## config.mk

```make
export PLATFORM = ihp-sg13g2
export DESIGN_NAME = ram_arbiter
export DESIGN_NICKNAME = d
export VERILOG_FILES = /design/src/rtl/ram_arbiter.sv
export SDC_FILE = /design/constraint.sdc
export NUM_CORES = 1
export LEC_CHECK = 0
export ABC_AREA = 1
export BUFFER_PORTS_ARGS = -buffer_cell sg13g2_buf_2
export CAP_MARGIN = 30
export CORE_MARGIN = 22
export CORE_UTILIZATION = 35
export DETAILED_ROUTE_END_ITERATION = 10
export GPL_ROUTABILITY_DRIVEN = 0
export REMOVE_ABC_BUFFERS = 1
export SYNTH_ARGS = -nofsm -noshare
export SYNTH_HDL_FRONTEND = slang
export SYNTH_SLANG_ARGS = --single-unit
```

## constraint.sdc

```tcl
create_clock -name clk -period 0.81 [get_ports clk]
set_input_delay 0 -clock clk [delete_from_list [all_inputs] [get_ports clk]]
set_output_delay 0 -clock clk [all_outputs]
set_load 0.05 [all_outputs]
```

## src/rtl/ram_arbiter.sv

```systemverilog
// Round-robin owner of a single-port sync RAM shared by two clients.
// Zero-fills the RAM after reset, then serves one command per cycle with in-order read returns.
module ram_arbiter #(
   parameter int DATA_WIDTH = 8,
   parameter int ADDR_WIDTH = 4
) (
   input  logic                    clk,
   input  logic                    rst,
   input  logic [1:0]              req_valid,
   input  logic [1:0]              req_we,
   input  logic [2*ADDR_WIDTH-1:0] req_addr,
   input  logic [2*DATA_WIDTH-1:0] req_wdata,
   output logic [1:0]              req_ready,
   output logic [1:0]              rsp_valid,
   output logic [DATA_WIDTH-1:0]   rsp_data,
   output logic                    init_done,
   output logic                    ram_we,
   output logic                    ram_re,
   output logic [ADDR_WIDTH-1:0]   ram_addr,
   output logic [DATA_WIDTH-1:0]   ram_wdata,
   input  logic [DATA_WIDTH-1:0]   ram_rdata
);

   typedef enum logic {INIT, RUN} state_t;

   state_t                state_reg;
   logic [ADDR_WIDTH:0]   cnt_reg;
   logic                  last_grant_reg;
   logic                  tag1_valid_reg, tag1_id_reg;
   logic                  tag2_valid_reg, tag2_id_reg;

   logic                  grant_valid;
   logic                  grant_id;
   logic                  handshake;
   logic [ADDR_WIDTH-1:0] addr_sl  [2];
   logic [DATA_WIDTH-1:0] wdata_sl [2];

   genvar gi;
   generate
      for (gi = 0; gi < 2; gi++) begin : g_req
         assign addr_sl[gi]   = req_addr[gi*ADDR_WIDTH +: ADDR_WIDTH];
         assign wdata_sl[gi]  = req_wdata[gi*DATA_WIDTH +: DATA_WIDTH];
         assign req_ready[gi] = handshake && (grant_id == (gi != 0));
      end
   endgenerate

   // Ties go to whichever requester was not granted last.
   always_comb begin
      grant_valid = |req_valid;
      grant_id    = 1'b0;
      if (req_valid == 2'b10)
         grant_id = 1'b1;
      else if (req_valid == 2'b11)
         grant_id = ~last_grant_reg;
   end

   assign handshake = (state_reg == RUN) && grant_valid;

   always_ff @(posedge clk) begin
      if (!rst) begin
         state_reg      <= INIT;
         cnt_reg        <= '0;
         last_grant_reg <= 1'b1;
         ram_we         <= 1'b0;
         ram_re         <= 1'b0;
         ram_addr       <= '0;
         ram_wdata      <= '0;
         init_done      <= 1'b0;
         rsp_valid      <= 2'b00;
         rsp_data       <= '0;
         tag1_valid_reg <= 1'b0;
         tag1_id_reg    <= 1'b0;
         tag2_valid_reg <= 1'b0;
         tag2_id_reg    <= 1'b0;
      end else begin
         // Read data leaves the RAM one edge after re is sampled, so tags ride two stages.
         tag1_valid_reg <= handshake && !req_we[grant_id];
         tag1_id_reg    <= grant_id;
         tag2_valid_reg <= tag1_valid_reg;
         tag2_id_reg    <= tag1_id_reg;
         rsp_valid      <= {tag2_valid_reg && tag2_id_reg, tag2_valid_reg && !tag2_id_reg};
         if (tag2_valid_reg)
            rsp_data <= ram_rdata;

         case (state_reg)
            INIT: begin
               ram_re <= 1'b0;
               if (cnt_reg[ADDR_WIDTH]) begin
                  ram_we    <= 1'b0;
                  init_done <= 1'b1;
                  state_reg <= RUN;
               end else begin
                  ram_we    <= 1'b1;
                  ram_addr  <= cnt_reg[ADDR_WIDTH-1:0];
                  ram_wdata <= '0;
                  cnt_reg   <= cnt_reg + 1'b1;
               end
            end
            RUN: begin
               if (handshake) begin
                  ram_we         <= req_we[grant_id];
                  ram_re         <= ~req_we[grant_id];
                  ram_addr       <= addr_sl[grant_id];
                  ram_wdata      <= wdata_sl[grant_id];
                  last_grant_reg <= grant_id;
               end else begin
                  ram_we <= 1'b0;
                  ram_re <= 1'b0;
               end
            end
            default: state_reg <= INIT;
         endcase
      end
   end

endmodule

```

==> impl_metrics.tcl, run 1 <==
set metrics [dict create \
    clk_latency_ns 0.22 \
    area_growth_pct 44.64 \
    synth_ff_type "dfrbpq_1" \
    synthesis.area_sq_um 3182 \
    r2r_slack_ns -0.03 \
    reg2reg_to "ram_we" \
    die-area_sq_um 19420 \
    portBuffers 64 \
    ioPinCount 65 \
    die_w_um 139.4 \
    tns_ns -0.1434 \
    seq_area_sq_um 1716 \
    crit_path_start "last_grant_reg" \
    fin_skew_ns 0.004587 \
    via_count 1675 \
    status "finished, violations left" \
    synthTopCellsByCount "inv_1, dfrbpq_1, nand2_1, nand3_1, a21oi_1" \
    drv_cap 0 \
    cp.arrival_ns 0.94 \
    yosysWarnings 1 \
    nets 395 \
    cts_buffers 9 \
    cts_buffer_depth 2 \
    cts_htree_levels 3 \
    grt_max_degree 9 \
    min_path_type "primary input to flop" \
    worstPathMaxFanout 5 \
    fin_cells 360 \
    critPathTopFamily "compound AO/OA/AOI/OAI gates" \
    core_sq_um 8981 \
    ant_nets 0 \
    synth_top_area_share_pct 53.88 \
    slew_headroom_pct 93.64 \
    max-vdd-ir-drop_mv 8.355 \
    dr.first_iter.drc_count 50 \
    r2r-start "last_grant_reg" \
    num_rows 25 \
    fillers 553 \
    timing.fmax_ghz 1.185 \
    ys_seq_area_share_pct 53.88 \
    hold_viol 0 \
    path_cells "nand2_2, nand2_2, buf_4, buf_8, o21ai_1, a21oi_1" \
    cp-endpoint "ram_we" \
    initial_utilization_pct 35.43 \
    wl_per_cell_um 20.63 \
    place_hpwl_um 5638 \
    diodes 0 \
    grt_pass1_vias 1700 \
    violations "negative setup slack" \
    slowest_stage "dfrbpq_1" \
    totalWireLength_um 7427 \
    synth_most_common_cell "inv_1" \
    ys_seq_elements 35 \
    synth.avg_cell_area_sq_um 14.67 \
    tap_cells 0 \
    dp_cells 327 \
    end_kind "flop" \
    setup_violations 9 \
    tightest_slew_ns 0.1595 \
    multi_input_area_sq_um 1114 \
    drv_fanout 0 \
    grt_overflow 0 \
    slowest_delay_ns 0.18 \
    avgViaCountPerCell 4.653 \
    drive_gt1_share_pct 27.78 \
    reg2regPathDepth 6 \
    synthDistinctLibCells 23 \
    setup_ws_ns -0.03353 \
    p_leak_uw 0.2930 \
    crit_top_cell "nand2_2" \
    cp_num_cells 6 \
    post-route-period-util_pct 104.1 \
    yosysTopAreaCell "dfrbpq_1" \
    powerDensity_nw_per_um2 751.0 \
    critPathKind "flop to flop" \
    period_needed_ns 0.8435 \
    synth_area_leaders "dfrbpq_1, nand3_1, inv_1" \
    drtPass1Iterations 4 \
    die_h_um 139.4 \
    final_core_utilization_pct 51.25 \
    grt_use_total_pct 5.197 \
    worst-path-buf-inv 2 \
    cts_tree "built" \
    start_kind "flop" \
    grt_pass1_wl_um 10860 \
    critPathRequiredTime_ns 0.91 \
    cts-root-buf "buf_4" \
    syn_inst 217 \
    clk_pin_slew_ns 0.04 \
    antenna_found_initial 0 \
    rsz0062_at_grt "yes" \
    slew_viol_final 0 \
    clock-sinks 35 \
    drc_errors 0 \
]
==> kinds of logic after synthesis <==
| group | Yosys count | synth area share [%] |
|---|---|---|
| other cells | 1 | 0.2281 |
| buf+inv | 55 | 11.35 |
| flops | 35 | 53.88 |
| compound gates | 37 | 10.55 |
| simple gates | 89 | 24.00 |
==> routing by layer <==
| layer | track usage [%] | up-vias | part of all wire [%] | wire length [um] |
|---|---|---|---|---|
| Metal3 | 7.627 | 16 | 39 | 2922 |
| Metal1 | - | 954 | - | - |
| Metal5 | 0 | - | 0 | 0 |
| Metal4 | 0 | 0 | 1.0 | 76 |
| Metal2 | 13.96 | 705 | 60 | 4428 |
==> what timing repair did <==
item	CTS	global route
gates resized for setup	11	3
setup endpoints to repair	6	15
pin swaps	2	5
setup buffers	2	8
hold buffers	9	1
hold endpoints to repair	9	1
==> layout by cell type, fill, tap and decap left out, types with 2 or more instances in the layout <==
master          n
tiehi          35
buf_2          63
nand3_1        28
buf_8           7
nor2_2          7
nand2b_1        3
dlygate4sd3_1  10
inv_4           2
nor3_1          5
a21oi_1        23
nand2_1        27
nand2_2         4
nor2_1         10
nor2b_2         2
buf_4          12
inv_1          47
buf_1          22
dfrbpq_1       34
o21ai_1        14
==> power by group <==
group	switching, uW	total (uW)	internal (uW)
Clock	408	834	425
Sequential	9.44	2360	2350
Combinational	133	263	130
Total	550	3460	2910
==> layout make-up <==
class / instances / area share [%]
Clock buffer: 9 / 2.838
Clock inverter: 5 / 0.5912
Timing Repair Buffer: 105 / 23.97
Tie cell: 35 / 5.518
Inverter: 45 / 5.597
Multi-Input combinational cell: 126 / 24.20
Sequential cell: 35 / 37.29
==> how the worst min path moves through the flow <==
| stage | startpoint | end | cells past startpoint |
|---|---|---|---|
| final | req_wdata[15] | ram_wdata[7] | 3 |
| after global routing | req_wdata[4] | ram_wdata[4] | 5 |
| after CTS | req_wdata[15] | ram_wdata[7] | 3 |
| after detailed placement | ram_rdata[7] | rsp_data[7] | 3 |
| after global placement | ram_rdata[7] | rsp_data[7] | 3 |
| after floorplan | rst | last_grant_reg | 1 |
==> per-stage QoR <==
stage | worst slack, ns | hold WS (ns) | power (uW) | cell area, sq um
floorplan | -0.2697 | 0.06896 | 2491 | 3326
global placement | 0.01047 | 0.1640 | 2600 | 4126
detailed placement | -0.02446 | 0.1704 | 2602 | 4126
CTS | -0.05287 | 0.008447 | 3467 | 4503
global route | -0.08563 | 0.01903 | 3586 | 4603
finish | -0.03353 | 0.02389 | 3457 | 4603
==> worst min-delay path, stage by stage <==
cell     delay (ns)
buf_2          0.05
nor2_1         0.04
o21ai_1        0.09
No activity file was read; power rests on OpenSTA's default activity.
==> inputs of run 2 (changes only) <==
Settings changed: REMOVE_ABC_BUFFERS 1 to not set.
==> run 2 against run 1 <==
Critical path depth stayed put. Routed wire length is 2.6% lower. Worst setup slack better by 0.0097 ns. The flow still finishes with violations (negative setup slack). Utilization is 1.5 points higher. Global-route usage is 0.19 points higher. Count of clock-buffer cells in the layout stayed put. Sequential power hardly changed. Critical endpoint is now ram_wdata[3]. Clock power is 0.6% higher. Non-clock buffer count is 12 higher. Die area stayed put.
==> impl_metrics.tcl, run 2 (synthesized netlist as in run 1, its figures left out) <==
set metrics [dict create \
    r2r-start "state_reg" \
    p_switching_uw 558.2 \
    layout_common_cells "buf_2, inv_1, tiehi" \
    cts_buffers 9 \
    p_leak_uw 0.2891 \
    p_int_uw 2911 \
    grt_max_degree 9 \
    clk_pin_slew_ns 0.04 \
    slowest_delay_ns 0.21 \
    clk_latency_ns 0.22 \
    worstPathMaxFanout 4 \
    ant_nets 0 \
    nets 407 \
    drtPass1Iterations 4 \
    num_rows 25 \
    start_kind "flop" \
    end_kind "flop" \
    critPathTopFamily "buffers and inverters" \
    slew_viol_final 0 \
    fillers 539 \
    cp_num_cells 6 \
    layout_commonest_cell "buf_2" \
    fin_cells 372 \
    cp-endpoint "ram_wdata[3]" \
    slowest_stage "dfrbpq_2" \
    combPwrFrac_pct 7.8 \
    rsz0062_at_grt "yes" \
    dr.first_iter.drc_count 131 \
    p_sw_share_pct 16.09 \
    diodes 0 \
    cts_tree "built" \
    wl_per_cell_um 19.44 \
    critPathRequiredTime_ns 0.90 \
    worst-path-buf-inv 3 \
    portBuffers 64 \
    cp.arrival_ns 0.93 \
    status "finished, violations left" \
    ioPinCount 65 \
    hold_viol 0 \
    p_seq_share_pct 68.0 \
    reg2reg_to "ram_wdata[3]" \
    dp_cells 334 \
    fin_skew_ns 0.005206 \
    seq_area_sq_um 1720 \
    drc_errors 0 \
    grt_use_total_pct 5.385 \
    post-route-period-util_pct 102.9 \
    grt_pass1_wl_um 11300 \
    clock-sinks 35 \
    drive_gt1_share_pct 29.84 \
    totalWireLength_um 7232 \
    timing.fmax_ghz 1.199 \
    min_path_type "primary input to flop" \
    area_growth_pct 48.80 \
    via_count 1735 \
    path_cells "buf_8, inv_4, nor2_2, buf_2, nand3_1, a21oi_1" \
    violations "negative setup slack" \
    max-vdd-ir-drop_mv 7.220 \
    place_ws_ns -0.03814 \
    die_h_um 139.4 \
    cts_buffer_depth 2 \
    finalPower_uw 3469 \
    antenna_found_initial 0 \
    slew_headroom_pct 92.68 \
    tightest_slew_ns 0.1835 \
    fin_hold_ws_ns 0.02595 \
    reg2regPathDepth 6 \
    initial_utilization_pct 35.43 \
    cts-root-buf "buf_4" \
    power_frac_clock_pct 24.2 \
    critPathKind "flop to flop" \
    setup_violations 4 \
    powerDensity_nw_per_um2 732.6 \
    place_hpwl_um 5603 \
    die-area_sq_um 19420 \
    grt_overflow 0 \
    avgViaCountPerCell 4.664 \
    grt_pass1_vias 1858 \
    r2r_slack_ns -0.02 \
    tns_ns -0.05967 \
    drv_fanout 0 \
    cts_htree_levels 3 \
    drv_cap 0 \
    period_needed_ns 0.8338 \
    multi_input_area_sq_um 1130 \
    die_w_um 139.4 \
    core_sq_um 8981 \
    setup_ws_ns -0.02379 \
    tap_cells 0 \
    crit_path_start "state_reg" \
]
run 2: cell count changes in the layout (fill, tap and decap cells not counted), sizes merged:
cell / previous run / this run
buf: 104 / 116
run 2: per-stage QoR:
step	utilization, %	area, sq um
after floorplan	-	3433
after global placement	46.16	4146
after detailed placement	46.16	4146
after CTS	51.94	4665
after global routing	52.73	4736
final	52.73	4736
run 2: per-layer routing:
metal | track usage [%] | share of wire, % | wire length [um] | vias up
Metal4 | 0 | 1.9 | 135 | 0
Metal1 | - | - | - | 981
Metal5 | 0 | 0 | 0 | -
Metal3 | 8.843 | 46 | 3295 | 21
Metal2 | 13.21 | 53 | 3801 | 733
run 2: how the worst min path moves through the flow:
stage                 start  slack (ns)           to  depth (start not counted)
2_1_floorplan  ram_rdata[7]         0.1  rsp_data[7]                          2
5_1_grt         req_addr[2]        0.02  ram_addr[2]                          5
4_1_cts         req_addr[2]        0.02  ram_addr[2]                          5
3_3_place_gp   ram_rdata[7]        0.17  rsp_data[7]                          3
3_5_place_dp   ram_rdata[7]        0.17  rsp_data[7]                          3
6_report        req_addr[2]        0.03  ram_addr[2]                          5
run 2: power by group through the flow:
stage	Clock [uW]	Sequential (uW)	Combinational (uW)
6_report	839	2360	270
5_1_grt	945	2360	301
4_1_cts	873	2360	263
3_5_place_dp	0	2390	218
3_3_place_gp	0	2390	217
2_1_floorplan	0	2400	105
run 2: what timing repair did:
action                                  in CTS  in global routing
endpoints found under the setup margin      16                 19
setup buffers                               11                  3
hold buffers                                10                  0
gates cloned                                 0                  0
pin swaps                                    4                  6
resized for setup                           17                 10
hold endpoints to repair                    10                  0
run 2: worst register-to-register path, stage by stage, from the launching register on:
cell and delay (ns):
dfrbpq_2 0.21, buf_8 0.08, inv_4 0.02, nor2_2 0.10, buf_2 0.12, nand3_1 0.09
a21oi_1 0.08
run 2: layout make-up:
class                      instances  share of cell area (%)
sequential                        35                   36.32
inverter                          45                   5.441
timing repair buffer             117                   25.67
clock buffer                       9                   2.759
clock inverter                     5                  0.5747
multi-input combinational        126                   23.87
tie                               35                   5.364
==> inputs of run 3 (changes only) <==
Settings changed: PLACE_DENSITY_LB_ADDON set to 0.08.
==> run 3 against run 2 <==
The flow still finishes with violations (negative setup slack). Clock skew shrank 0.0026 ns. First-iteration DRC count shrank 54%. Global-route usage shrank 0.10 points. Count of clock-buffer cells in the layout is the same. Die area is the same. Routed wire length grew 0.19%. Hold slack gained 0.0027 ns. Final cell count shrank 2.4%. Via count shrank 2.3%. Sequential share of layout area is essentially flat.
==> impl_metrics.tcl, run 3 (synthesized netlist as in run 1, its figures left out) <==
set metrics [dict create \
    worstPathMaxFanout 8 \
    slew_headroom_pct 91.02 \
    place_hpwl_um 5652 \
    drt-metal2-wl_um 4004 \
    core_sq_um 8981 \
    die-area_sq_um 19420 \
    end_kind "flop" \
    fin_cells 363 \
    metal4_length_um 41 \
    p_leak_uw 0.2815 \
    post-route-period-util_pct 101.8 \
    wl_metal3_um 3201 \
    grt_use_total_pct 5.280 \
    slew_viol_final 0 \
    tightest_slew_ns 0.2252 \
    grt_pass1_vias 1786 \
    cts_buffers 9 \
    cts_tree "built" \
    powerDensity_nw_per_um2 734.2 \
    timing.fmax_ghz 1.213 \
    diodes 0 \
    wl_per_cell_um 19.96 \
    grt_pass1_wl_um 11020 \
    drtPass1Iterations 4 \
    ioPinCount 65 \
    clk_latency_ns 0.22 \
    area_growth_pct 48.69 \
    ant_nets 0 \
    rsz0062_at_grt "yes" \
    cts_htree_levels 3 \
    nets 398 \
    min_path_type "primary input to flop" \
    antenna_found_initial 0 \
    die_w_um 139.4 \
    num_rows 25 \
    via_count 1695 \
    hold_viol 0 \
    fin_skew_ns 0.002573 \
    critPathRequiredTime_ns 0.91 \
    initial_utilization_pct 35.43 \
    tap_cells 0 \
    drc_errors 0 \
    dr.first_iter.drc_count 60 \
    grt_max_degree 9 \
    die_h_um 139.4 \
    status "finished, violations left" \
    layout_commonest_cell "buf_2" \
    setup_ws_ns -0.01447 \
    cts-root-buf "buf_4" \
    clock-sinks 35 \
    drv_cap 0 \
    avgViaCountPerCell 4.669 \
    fin_hold_ws_ns 0.02864 \
    dp_cells 325 \
    critPathKind "flop to flop" \
    setup_violations 6 \
    violations "negative setup slack" \
    cts_buffer_depth 2 \
    max-vdd-ir-drop_mv 4.925 \
    totalWireLength_um 7246 \
    portBuffers 64 \
    layout_common_cells "buf_2, inv_1, tiehi" \
    cp.arrival_ns 0.92 \
    start_kind "flop" \
    clk_pin_slew_ns 0.04 \
    drive_gt1_share_pct 32.23 \
    period_needed_ns 0.8245 \
    grt_overflow 0 \
    drv_fanout 0 \
]
[run 3: critical path, cell delays in order (launching register included)]
cell      delay (ns)
dfrbpq_2        0.22
nor2_2          0.09
nor2_2          0.21
nand2_1         0.09
a21oi_1         0.08
[run 3: cell type report]
| cell class | instances | area [sq um] |
|---|---|---|
| clock inverters | 5 | 27.22 |
| multi-input cells | 126 | 1165 |
| inverters | 45 | 257.6 |
| fillers | 573 | 4249 |
| clock buffers | 9 | 130.6 |
| repair buffers | 108 | 1178 |
| tie cells | 35 | 254.0 |
| flip-flops and latches | 35 | 1720 |
[run 3: final timing paths]
path,startpoint,depth (start not counted),slack (ns),endpoint
min,req_wdata[7],4,0.03,ram_wdata[7]
max,state_reg,4,-0.01,ram_wdata[5]
min reg2reg,tag2_id_reg,1,0.25,rsp_valid[0]
max reg2reg,state_reg,4,-0.01,ram_wdata[5]
[run 3: report_power, final]
part | internal (uW) | total (uW) | switching (uW)
Combinational | 149 | 288 | 139
Clock | 425 | 825 | 400
Sequential | 2350 | 2360 | 9.23
[run 3: what timing repair did]
| action | CTS | global route |
|---|---|---|
| hold buffers | 10 | 0 |
| resized for setup | 15 | 19 |
| setup endpoints to repair | 15 | 19 |
| pin swaps | 4 | 21 |
| setup buffers | 10 | 4 |
| endpoints found under the hold margin | 11 | 0 |
[run 3: metrics by stage]
step	cell area [sq um]	utilization, %	total power (uW)	TNS, ns	setup slack [ns]
global route	4732	52.69	3613	-1.072	-0.07887
CTS	4594	51.15	3492	-0.03093	-0.01708
finish	4732	52.69	3474	-0.04511	-0.01447
floorplan	3433	-	2506	0	0.01283
global placement	4119	45.86	2610	-0.002727	-0.002727
detailed placement	4126	45.94	2611	-0.4252	-0.04469
[run 3: routing by layer]
layer | global-route usage [%] | vias to the layer above | share of wire [%]
Metal3 | 8.371 | 8 | 44
Metal1 | - | 965 | -
Metal2 | 13.36 | 722 | 55
Metal5 | 0 | - | 0
Metal4 | 0 | 0 | 0.57
